==> src/rtl/acc_pkg.sv <==
// Shared types and the width-generic saturating add used by the accumulator channels.
// Arithmetic is done in a fixed ACC_CALC_W signed domain so one function covers every WIDTH.
package acc_pkg;

    localparam int unsigned ACC_MAX_W  = 32;
    localparam int unsigned ACC_CALC_W = ACC_MAX_W + 2;

    typedef enum logic {
        ACC_UNSIGNED = 1'b0,
        ACC_SIGNED   = 1'b1
    } acc_mode_e;

    typedef logic signed [ACC_CALC_W-1:0] calc_t;

    typedef struct packed {
        logic                 sat;
        logic [ACC_MAX_W-1:0] value;
    } sat_res_t;

    // Upper clamp limit for a w-bit operand in the given mode.
    function automatic calc_t sat_hi(acc_mode_e mode, int unsigned w);
        if (mode == ACC_SIGNED) begin
            return (calc_t'(1) << (w - 1)) - calc_t'(1);
        end
        return (calc_t'(1) << w) - calc_t'(1);
    endfunction

    // Lower clamp limit; ~hi is -2^(w-1) for the signed case.
    function automatic calc_t sat_lo(acc_mode_e mode, int unsigned w);
        if (mode == ACC_SIGNED) begin
            return ~sat_hi(mode, w);
        end
        return '0;
    endfunction

    // Sign- or zero-extend the low w bits of x into the calculation domain.
    function automatic calc_t extend(acc_mode_e mode, logic [ACC_MAX_W-1:0] x, int unsigned w);
        calc_t t;
        t = calc_t'(x) << (ACC_CALC_W - w);
        if (mode == ACC_SIGNED) begin
            return t >>> (ACC_CALC_W - w);
        end
        return t >> (ACC_CALC_W - w);
    endfunction

    function automatic sat_res_t sat_add(acc_mode_e mode, logic [ACC_MAX_W-1:0] a,
                                         logic [ACC_MAX_W-1:0] b, int unsigned w);
        calc_t    s;
        calc_t    hi;
        calc_t    lo;
        sat_res_t r;
        s  = extend(mode, a, w) + extend(mode, b, w);
        hi = sat_hi(mode, w);
        lo = sat_lo(mode, w);
        r.sat   = 1'b0;
        r.value = s[ACC_MAX_W-1:0];
        if (s > hi) begin
            r.sat   = 1'b1;
            r.value = hi[ACC_MAX_W-1:0];
        end else if (s < lo) begin
            r.sat   = 1'b1;
            r.value = lo[ACC_MAX_W-1:0];
        end
        return r;
    endfunction

endpackage

==> src/rtl/acc_sat_add.sv <==
// Combinational WIDTH-bit saturating adder; mode selects signed or unsigned clamping.
module acc_sat_add
    import acc_pkg::*;
#(
    parameter int unsigned WIDTH = 4
) (
    input  acc_mode_e        mode,
    input  logic [WIDTH-1:0] a,
    input  logic [WIDTH-1:0] b,
    output logic [WIDTH-1:0] sum_c,
    output logic             sat_c
);

    sat_res_t res;

    always_comb begin
        res = sat_add(mode, ACC_MAX_W'(a), ACC_MAX_W'(b), WIDTH);
    end

    assign sum_c = res.value[WIDTH-1:0];
    assign sat_c = res.sat;

    // Clamped result always fits in WIDTH bits; the upper calculation bits are don't-care.
    generate
        if (WIDTH < ACC_MAX_W) begin : g_unused
            logic unused_hi;
            assign unused_hi = ^res.value[ACC_MAX_W-1:WIDTH];
        end
    endgenerate

endmodule

==> src/rtl/acc_sat_chan.sv <==
// Multi-channel saturating accumulator with a single registered valid/ready result stage.
// Each channel is independently signed or unsigned; results are extended to WIDTH+1 bits.
module acc_sat_chan
    import acc_pkg::*;
#(
    parameter int unsigned         WIDTH       = 4,
    parameter int unsigned         NCH         = 2,
    parameter logic [NCH-1:0]      SIGNED_MASK = {NCH{1'b1}},
    localparam int unsigned        CHW         = (NCH > 1) ? $clog2(NCH) : 1
) (
    input  logic                    clk,
    input  logic                    rst,
    input  logic                    in_valid,
    output logic                    in_ready,
    input  logic [CHW-1:0]          in_ch,
    input  logic [WIDTH-1:0]        in_data,
    input  logic                    in_clear,
    output logic                    out_valid,
    input  logic                    out_ready,
    output logic [CHW-1:0]          out_ch,
    output logic signed [WIDTH:0]   out_data,
    output logic                    out_sat,
    output logic [NCH-1:0]          sat_sticky
);

    logic [NCH-1:0][WIDTH-1:0] acc;

    logic             accept_c;
    logic             ch_ok_c;
    acc_mode_e        mode_c;
    logic [WIDTH-1:0] cur_c;
    logic [WIDTH-1:0] sum_c;
    logic             sat_c;
    logic [WIDTH-1:0] next_c;
    logic             next_sat_c;
    logic [WIDTH:0]   ext_c;

    // No skid buffer: the output register can take a new result only if it is empty or draining.
    assign in_ready = !rst && (!out_valid || out_ready);

    always_comb begin
        ch_ok_c    = {1'b0, in_ch} < (CHW + 1)'(NCH);
        accept_c   = in_valid && in_ready;
        cur_c      = '0;
        mode_c     = ACC_UNSIGNED;
        if (ch_ok_c) begin
            cur_c  = acc[in_ch];
            mode_c = SIGNED_MASK[in_ch] ? ACC_SIGNED : ACC_UNSIGNED;
        end
        next_c     = in_clear ? in_data : sum_c;
        next_sat_c = !in_clear && sat_c;
        ext_c      = (mode_c == ACC_SIGNED) ? {next_c[WIDTH-1], next_c} : {1'b0, next_c};
    end

    acc_sat_add #(
        .WIDTH (WIDTH)
    ) u_add (
        .mode  (mode_c),
        .a     (cur_c),
        .b     (in_data),
        .sum_c (sum_c),
        .sat_c (sat_c)
    );

    // Accumulators and result register; out-of-range channels are consumed without effect.
    always_ff @(posedge clk) begin
        if (rst) begin
            acc        <= '0;
            sat_sticky <= '0;
            out_valid  <= 1'b0;
            out_ch     <= '0;
            out_data   <= '0;
            out_sat    <= 1'b0;
        end else if (accept_c && ch_ok_c) begin
            acc[in_ch]        <= next_c;
            sat_sticky[in_ch] <= !in_clear && (sat_sticky[in_ch] || sat_c);
            out_valid         <= 1'b1;
            out_ch            <= in_ch;
            out_data          <= ext_c;
            out_sat           <= next_sat_c;
        end else if (out_valid && out_ready) begin
            out_valid <= 1'b0;
        end
    end

endmodule

==> config.mk <==
export PLATFORM = ihp-sg13g2
export DESIGN_NAME = acc_sat_chan
export DESIGN_NICKNAME = d
export VERILOG_FILES = /design/src/rtl/acc_pkg.sv /design/src/rtl/acc_sat_add.sv /design/src/rtl/acc_sat_chan.sv
export SDC_FILE = /design/constraint.sdc
export NUM_CORES = 1
export LEC_CHECK = 0
export BUFFER_PORTS_ARGS = -buffer_cell sg13g2_buf_2
export CORE_MARGIN = 20
export CORE_UTILIZATION = 25
export DETAILED_ROUTE_END_ITERATION = 12
export PLACE_DENSITY = 0.39
export SLEW_MARGIN = 0
export SYNTH_ARGS = -nofsm -noshare
export SYNTH_HDL_FRONTEND = slang
export SYNTH_HIERARCHICAL = 1
export SYNTH_SLANG_ARGS = --single-unit
==> constraint.sdc <==
create_clock -name clk -period 2.07 [get_ports clk]
set_clock_uncertainty 0.15 [all_clocks]
set_input_delay 0.414 -clock clk [delete_from_list [all_inputs] [get_ports clk]]
set_output_delay 0.414 -clock clk [all_outputs]
set_load 0.03 [all_outputs]
==> flow_summary.json, run 1 <==
{
  "vias": 1005,
  "synth_most_common_cell": "mux2_1",
  "synth_ff_type": "dfrbpq_1",
  "cts_buffer_depth": 2,
  "metal4_length_um": 21,
  "syn_area_mm2": 0.002096,
  "ys_ff_latch": 17,
  "hold_viol": 0,
  "grt_usage": 0.03394,
  "drv_fanout": 0,
  "cts_setup_buffers": 0,
  "crit_slowest_cell": "mux2_1",
  "start_util": 0.2643,
  "gp_congestion": 0.4842,
  "drt_wl_total_um": 4121,
  "cts_resized": 0,
  "portBuffers": 20,
  "fp.dieH_um": 131.6,
  "yosysTopAreaCellShare": 0.3974,
  "crit_required_ns": 1.98,
  "wl_per_cell_um": 22.64,
  "grt_pass1_vias": 1077,
  "fp-row-count": 23,
  "grt_overflow": 0,
  "numCtsBuffers": 5,
  "setup_viol": 0,
  "rsz0062_at_grt": "no",
  "ys.warnings.count": 4,
  "critPathArrivalTime_ns": 1.67,
  "crit_fanout": 8,
  "coreArea_mm2": 0.007929,
  "area_growth_syn_to_layout_pct": 19.65,
  "fin_nets": 191,
  "wl_metal2_um": 2131,
  "hold_class": "reg2reg",
  "final_layout_size_suffix_gt1_frac": 0.1813,
  "root_buffer": "buf_4",
  "antenna_cells": 0,
  "crit_path_frequent_cell": "mux2_1",
  "instances_no_fill": 182,
  "fmax_mhz": 568.1,
  "dr.pass1.iters": 4,
  "grt_antenna_before_repair": 0,
  "critPathLaunchType": "input pin",
  "clkTransAtPathRegs_ns": 0.04,
  "finalPower_mw": 0.7888,
  "p_leak_nw": 344.0,
  "drt_iter0_markers": 36,
  "route.metal3.wl_um": 1967,
  "synth.avg_cell_area_um2": 15.88,
  "ir_drop_mv": 1.882,
  "ys_top_cells_by_count": "mux2_1, dfrbpq_1, a21oi_1, nor2b_1, inv_1",
  "criticalPathCategory": "in2reg",
  "synth_cell_types": 27,
  "postLayoutCoreUtil": 0.3162,
  "pin_count": 21,
  "finalSetupTns_ns": 0,
  "nFillCells": 550,
  "fp.dieW_um": 131.6,
  "yosysTopAreaCell": "dfrbpq_1",
  "worst_pin_slew_ns": 0.2845,
  "pwr_density_cell_mw_per_mm2": 314.6,
  "clock_sinks": 17,
  "crit_path_cell_trace": "buf_2 -> mux2_1 -> nand3_1 -> nand3_1 -> nor3_2 -> mux2_1 -> a21oi_2 -> mux2_1 -> nor3_1 -> nor3_1",
  "grt_pass1_wl_um": 6451,
  "status": "finished, final reports clean",
  "grt_max_degree": 9,
  "drc": 0,
  "maxSlewHeadroom": 0.8865,
  "endpoint_kind": "flip-flop",
  "dpl.hpwl_um": 3290,
  "syn-instance-count": 132,
  "ant_nets": 0,
  "min_period_ns": 1.760,
  "cts_tree": "done",
  "cap_violations": 0,
  "synth.area.top_cells": "dfrbpq_1, mux2_1, a21oi_1",
  "vias_per_cell": 5.522,
  "drv_slew": 0,
  "clock_latency_ns": 0.19,
  "ctsHoldBuffers": 0,
  "ys_seq_area_frac": 0.3974,
  "dieArea_mm2": 0.01731,
  "dp_cells": 174,
  "fin_crit_sh": 0.8504,
  "max_stage_delay_ns": 0.24,
  "n_tap_cell": 0,
  "h-tree-depth": 2
}
## stage by stage
step           area [µm²]  setup slack [ns]  hold WS, ns
6_report             2508            0.3096       0.1510
5_1_grt              2508            0.2252       0.1783
4_1_cts              2508            0.2986       0.1565
3_5_place_dp         2419           0.09651       0.1430
3_3_place_gp         2419            0.1193       0.1445
2_1_floorplan        2263            0.1985       0.2099
## sequential cells by signal, indices dropped and copies added, names as in the netlist
signal and cells:
acc 8, out_data 4, sat_sticky 2, out_ch 1
out_sat 1, out_valid 1
## routing by layer
metal,share of wire,GRT usage
Metal4,0.0051,0
Metal3,0.48,0.05765
Metal5,0,0
Metal2,0.52,0.08082
## final timing paths
kind	slack (ns)	from	cells after the start	endpoint
setup / recovery	0.31	in_ch	10	out_data[3]$_SDFFE_PP0P_
hold / removal	0.15	out_data[0]$_SDFFE_PP0P_	2	out_data[0]$_SDFFE_PP0P_
setup reg to reg	0.48	acc[1]$_SDFFE_PP0P_	9	out_data[3]$_SDFFE_PP0P_
hold reg to reg	0.15	out_data[0]$_SDFFE_PP0P_	2	out_data[0]$_SDFFE_PP0P_
## kinds of logic after synthesis
logic type	Yosys count	share of synthesized area
buf+inv	15	0.05282
simple gates	49	0.2182
xor+xnor	4	0.02771
other cells	1	0.003463
mux	19	0.1645
flops	17	0.3974
compound gates	27	0.1359
## critical path: cells and delay by family
kind,cells,cell delay [ns]
mux,3,0.61
buf+inv,1,0.08
simple gates,5,0.49
compound gates,1,0.07
## where the power goes
| part | switching, mW | total [mW] | internal (mW) |
|---|---|---|---|
| Clock | 0.0846 | 0.178 | 0.0931 |
| Sequential | 0.00590 | 0.475 | 0.469 |
| Combinational | 0.0764 | 0.136 | 0.0595 |
## placed cells by master, fill, tap and decap left out
| master | count |
|---|---|
| tiehi | 24 |
| buf_2 | 20 |
| mux2_1 | 19 |
| dfrbpq_1 | 17 |
| inv_1 | 12 |
| nor2b_1 | 10 |
| a21oi_1 | 10 |
| nand2_1 | 8 |
| nand3_1 | 7 |
| o21ai_1 | 7 |
| nor3_1 | 7 |
| nor2_1 | 5 |
| buf_4 | 5 |
| buf_1 | 5 |
| nand4_1 | 4 |
| xnor2_1 | 4 |
| a221oi_1 | 3 |
| a22oi_1 | 3 |
| nor2b_2 | 2 |
| nor3_2 | 2 |
| a21o_1 | 2 |
| nand2b_1 | 1 |
| nand2b_2 | 1 |
| nand2_2 | 1 |
| a21oi_2 | 1 |
| a21o_2 | 1 |
| and2_1 | 1 |
## cell type report
class	instances	area (µm²)	area share
Clock buffer	5	72.58	0.02894
Clock inverter	3	16.33	0.006512
Inverter	9	48.99	0.01954
Multi-Input combinational cell	99	1145	0.4566
Sequential cell	17	832.8	0.3321
Tie cell	24	174.2	0.06946
Timing Repair Buffer	25	217.7	0.08683
Power figures use the tool's default switching activity.
==> inputs of run 2 (changes only) <==
Settings changed: CAP_MARGIN set to 25, GPL_TIMING_DRIVEN set to 0.
==> flow_summary.json, run 2 (synthesized netlist as in run 1, its figures left out) <==
{
  "status": "finished, final reports clean",
  "drt_iter0_markers": 34,
  "fmax_mhz": 525.2,
  "largestRegisters": "acc x8, out_data x4, sat_sticky x2",
  "worst_pin_slew_ns": 0.2700,
  "p_leak_nw": 342.9,
  "area_growth_syn_to_layout_pct": 21.13,
  "start_util": 0.2643,
  "critPathArrivalTime_ns": 1.82,
  "fp.dieH_um": 131.6,
  "rsz0062_at_grt": "no",
  "hold-worst-slack_ns": 0.1416,
  "n_tap_cell": 0,
  "min_period_ns": 1.904,
  "clkTransAtPathRegs_ns": 0.04,
  "drt_wl_total_um": 4250,
  "dr.pass1.iters": 4,
  "portBuffers": 18,
  "root_buffer": "buf_4",
  "gp_congestion": 0.4860,
  "cap_violations": 0,
  "dpl.hpwl_um": 3342,
  "grt_max_degree": 9,
  "dp_slack_ns": -0.06914,
  "coreArea_mm2": 0.007929,
  "critPathLaunchType": "input pin",
  "final_common_cell": "tiehi",
  "ir_drop_mv": 2.916,
  "criticalPathCategory": "in2reg",
  "numCtsBuffers": 5,
  "dieArea_mm2": 0.01731,
  "cts_buffer_depth": 2,
  "crit_fanout": 8,
  "maxSlewHeadroom": 0.8923,
  "grt_pass1_vias": 1095,
  "drv_slew": 0,
  "cts_tree": "done",
  "instances_no_fill": 184,
  "fp-row-count": 23,
  "cts_setup_buffers": 0,
  "antenna_cells": 0,
  "clock_latency_ns": 0.19,
  "crit_required_ns": 1.99,
  "metal2_usage": 0.08544,
  "hold_viol": 0,
  "dp_cells": 176,
  "grt_antenna_before_repair": 0,
  "placed_area_mm2": 0.002448,
  "grt_overflow": 0,
  "use_metal4": 0,
  "fin_nets": 193,
  "top_register": "acc",
  "ant_nets": 0,
  "drc": 0,
  "pwr_density_cell_mw_per_mm2": 312.4,
  "grt_pass1_wl_um": 6760,
  "grt_usage": 0.03575,
  "pin_count": 21,
  "clock_sinks": 17,
  "finalPower_mw": 0.7929,
  "ctsHoldBuffers": 0,
  "final_layout_size_suffix_gt1_frac": 0.1848,
  "wl_per_cell_um": 23.10,
  "grt-busiest-layer": "Metal2",
  "fin_ws_ns": 0.1661,
  "gr-usage-metal3": 0.06050,
  "largest_reg_flops": 8,
  "fin_crit_sh": 0.9198,
  "endpoint_kind": "flip-flop",
  "vias": 1004,
  "finalSetupTns_ns": 0,
  "postLayoutCoreUtil": 0.3201,
  "drv_fanout": 0,
  "fp.dieW_um": 131.6,
  "h-tree-depth": 2,
  "setup_viol": 0,
  "final_area_mm2": 0.002538,
  "hold_class": "reg2reg",
  "vias_per_cell": 5.457,
  "final_cell_mix": "tiehi, buf_2, mux2_1, dfrbpq_1, inv_1",
  "cts_resized": 0
}
-- run 2: path summary, 6_finish.rpt --
kind	end	cells after the start	startpoint	slack (ns)
worst max-delay path	acc[1]$_SDFFE_PP0P_	9	in_ch	0.17
worst min-delay path	out_data[0]$_SDFFE_PP0P_	2	out_data[0]$_SDFFE_PP0P_	0.14
worst max register to register	acc[1]$_SDFFE_PP0P_	8	acc[1]$_SDFFE_PP0P_	0.50
worst min register to register	out_data[0]$_SDFFE_PP0P_	2	out_data[0]$_SDFFE_PP0P_	0.14
-- run 2: metal layers --
layer   part of all wire  wire length, µm  vias up
Metal1                 -                -      556
Metal2              0.53             2248      444
Metal3              0.46             1973        4
Metal4            0.0066               28        0
Metal5                 0                0        -
-- run 2: where the power goes --
| group | internal [mW] | total, mW | switching, mW |
|---|---|---|---|
| registers | 0.469 | 0.475 | 0.00570 |
| logic | 0.0614 | 0.140 | 0.0782 |
| clock network | 0.0931 | 0.179 | 0.0852 |
-- run 2: area by class of cell --
cell class,count,area (µm²)
inverters,9,48.99
repair buffers,21,185.1
clock inverters,3,16.33
flip-flops and latches,17,832.8
fillers,548,5391
multi-input cells,99,1147
plain buffers,6,61.69
clock buffers,5,72.58
tie cells,24,174.2
-- run 2: critical path: stages --
cell	delay [ns]
buf_1	0.19
mux2_1	0.30
nand3_1	0.08
nand3_1	0.10
nor3_2	0.17
a21o_2	0.17
a22oi_1	0.08
mux2_1	0.18
mux2_1	0.13
==> inputs of run 3 (changes only) <==
Settings changed: CORE_MARGIN 20 to not set.
==> flow_summary.json, run 3 (synthesized netlist as in run 1, its figures left out) <==
{
  "max_stage_delay_ns": 0.26,
  "drt_wl_total_um": 4236,
  "grt_overflow": 0,
  "final_cell_mix": "tiehi, buf_2, mux2_1, dfrbpq_1, inv_1",
  "dpl.hpwl_um": 3340,
  "numCtsBuffers": 5,
  "criticalPathCategory": "in2reg",
  "worstRegToRegCells": 8,
  "final_common_cell": "tiehi",
  "fin_crit_sh": 0.8768,
  "status": "finished, final reports clean",
  "drv_fanout": 0,
  "min_period_ns": 1.815,
  "fin_nets": 193,
  "grt_usage": 0.03872,
  "gp_congestion": 0.5186,
  "grt_pass1_vias": 1116,
  "ctsHoldBuffers": 0,
  "pin_count": 21,
  "fmax_mhz": 551.0,
  "pwr_density_cell_mw_per_mm2": 311.2,
  "postLayoutCoreUtil": 0.3206,
  "wl_per_cell_um": 23.02,
  "cap_violations": 0,
  "nFillCells": 552,
  "hold_class": "reg2reg",
  "critPathArrivalTime_ns": 1.73,
  "clkTransAtPathRegs_ns": 0.04,
  "crit_path_cell_trace": "buf_2 -> mux2_2 -> nand3_1 -> nand3_1 -> nor3_2 -> a21o_2 -> a22oi_1 -> mux2_1 -> mux2_1",
  "h-tree-depth": 2,
  "setup_viol": 0,
  "critPathLaunchType": "input pin",
  "placed_area_mm2": 0.002448,
  "ant_nets": 0,
  "grt_max_degree": 9,
  "cts_buffer_depth": 2,
  "hold_viol": 0,
  "reg2reg_slack_ns": 0.49,
  "min_from": "out_data[0]$_SDFFE_PP0P_",
  "drc": 0,
  "grt_pass1_wl_um": 6624,
  "finalSetupTns_ns": 0,
  "area_growth_syn_to_layout_pct": 21.30,
  "min_to": "out_data[0]$_SDFFE_PP0P_",
  "drv_slew": 0,
  "crit_fanout": 8,
  "worst_pin_slew_ns": 0.2745,
  "dr.pass1.iters": 4,
  "dieArea_mm2": 0.01602,
  "final_layout_size_suffix_gt1_frac": 0.1957,
  "maxSlewHeadroom": 0.8905,
  "portBuffers": 18,
  "final_area_mm2": 0.002542,
  "largestRegisters": "acc x8, out_data x4, sat_sticky x2",
  "fp-row-count": 23,
  "route.metal3.wl_um": 1939,
  "largest_reg_flops": 8,
  "wl_metal2_um": 2198,
  "cts_setup_buffers": 0,
  "coreArea_mm2": 0.007929,
  "grt_antenna_before_repair": 0,
  "vias_per_cell": 5.505,
  "fin_ws_ns": 0.2550,
  "n_tap_cell": 0,
  "dp_slack_ns": -0.09852,
  "hold_path_depth": 2,
  "start_util": 0.2643,
  "crit_slowest_cell": "mux2_2",
  "drt_iter0_markers": 34,
  "hold-worst-slack_ns": 0.1564,
  "cts_resized": 0,
  "vias": 1013,
  "clock_sinks": 17,
  "root_buffer": "buf_4",
  "ir_drop_mv": 1.946,
  "fp.dieW_um": 126.6,
  "rsz0062_at_grt": "no",
  "crit_required_ns": 1.99,
  "clock_latency_ns": 0.19,
  "cts_tree": "done",
  "crit_family": "multiplexers",
  "top_register": "acc",
  "antenna_cells": 0,
  "r2r_start": "acc[5]$_SDFFE_PP0P_",
  "reg2reg_to": "out_data[1]$_SDFFE_PP0P_",
  "fp.dieH_um": 126.6,
  "p_leak_nw": 341.4,
  "metal4_length_um": 98,
  "cp.buffers_inverters": 1,
  "endpoint_kind": "flip-flop"
}
run 3: cell count changes in the layout (fill, tap and decap cells not counted):
cell	before	now
buf_1	7	6
buf_2	19	20
mux2_1	18	17
mux2_2	1	2
run 3: worst max path at each step:
stage,startpoint,endpoint,slack [ns],cells past startpoint
4_1_cts,in_ch,sat_sticky[1]$_SDFFE_PP0P_,0.10,9
3_5_place_dp,in_ch,sat_sticky[1]$_SDFFE_PP0P_,-0.1,9
2_1_floorplan,in_ch,out_data[3]$_SDFFE_PP0P_,0.20,10
5_1_grt,in_ch,sat_sticky[0]$_SDFFE_PP0P_,0.1,9
3_3_place_gp,in_ch,out_data[3]$_SDFFE_PP0P_,-0.07,10
6_report,in_ch,out_data[1]$_SDFFE_PP0P_,0.26,9
run 3: cell type report:
type / count / area (µm²) / area share
plain buffers: 6 / 63.50 / 0.02498
clock buffers: 5 / 72.58 / 0.02855
clock inverters: 3 / 16.33 / 0.006424
inverters: 9 / 48.99 / 0.01927
multi-input cells: 99 / 1149 / 0.4518
flip-flops and latches: 17 / 832.8 / 0.3276
tie cells: 24 / 174.2 / 0.06852
repair buffers: 21 / 185.1 / 0.07281
run 3: power breakdown:
group | switching [mW] | internal [mW]
Sequential | 0.00593 | 0.469
Combinational | 0.0775 | 0.0619
Clock | 0.0833 | 0.0931
run 3: layer usage:
layer   share of wire  GRT usage  vias up
Metal3           0.46    0.06486       13
Metal2           0.52    0.09320      444
Metal4          0.023          0        0
Metal5              0          0        -
Metal1              -          -      556
run 3: worst register-to-register path, delay by kind of cell (launching register included):
| kind | cells | stage delay, ns |
|---|---|---|
| compound gates | 2 | 0.26 |
| mux | 3 | 0.50 |
| simple gates | 3 | 0.37 |
| flops | 1 | 0.18 |
run 3: metrics by stage:
stage / total power, mW / instances
after CTS: 0.8021 / 184
after floorplan: 0.5791 / 155
after global routing: 0.8297 / 184
final: 0.7912 / 184
after detailed placement: 0.6199 / 176
after global placement: 0.6178 / 173
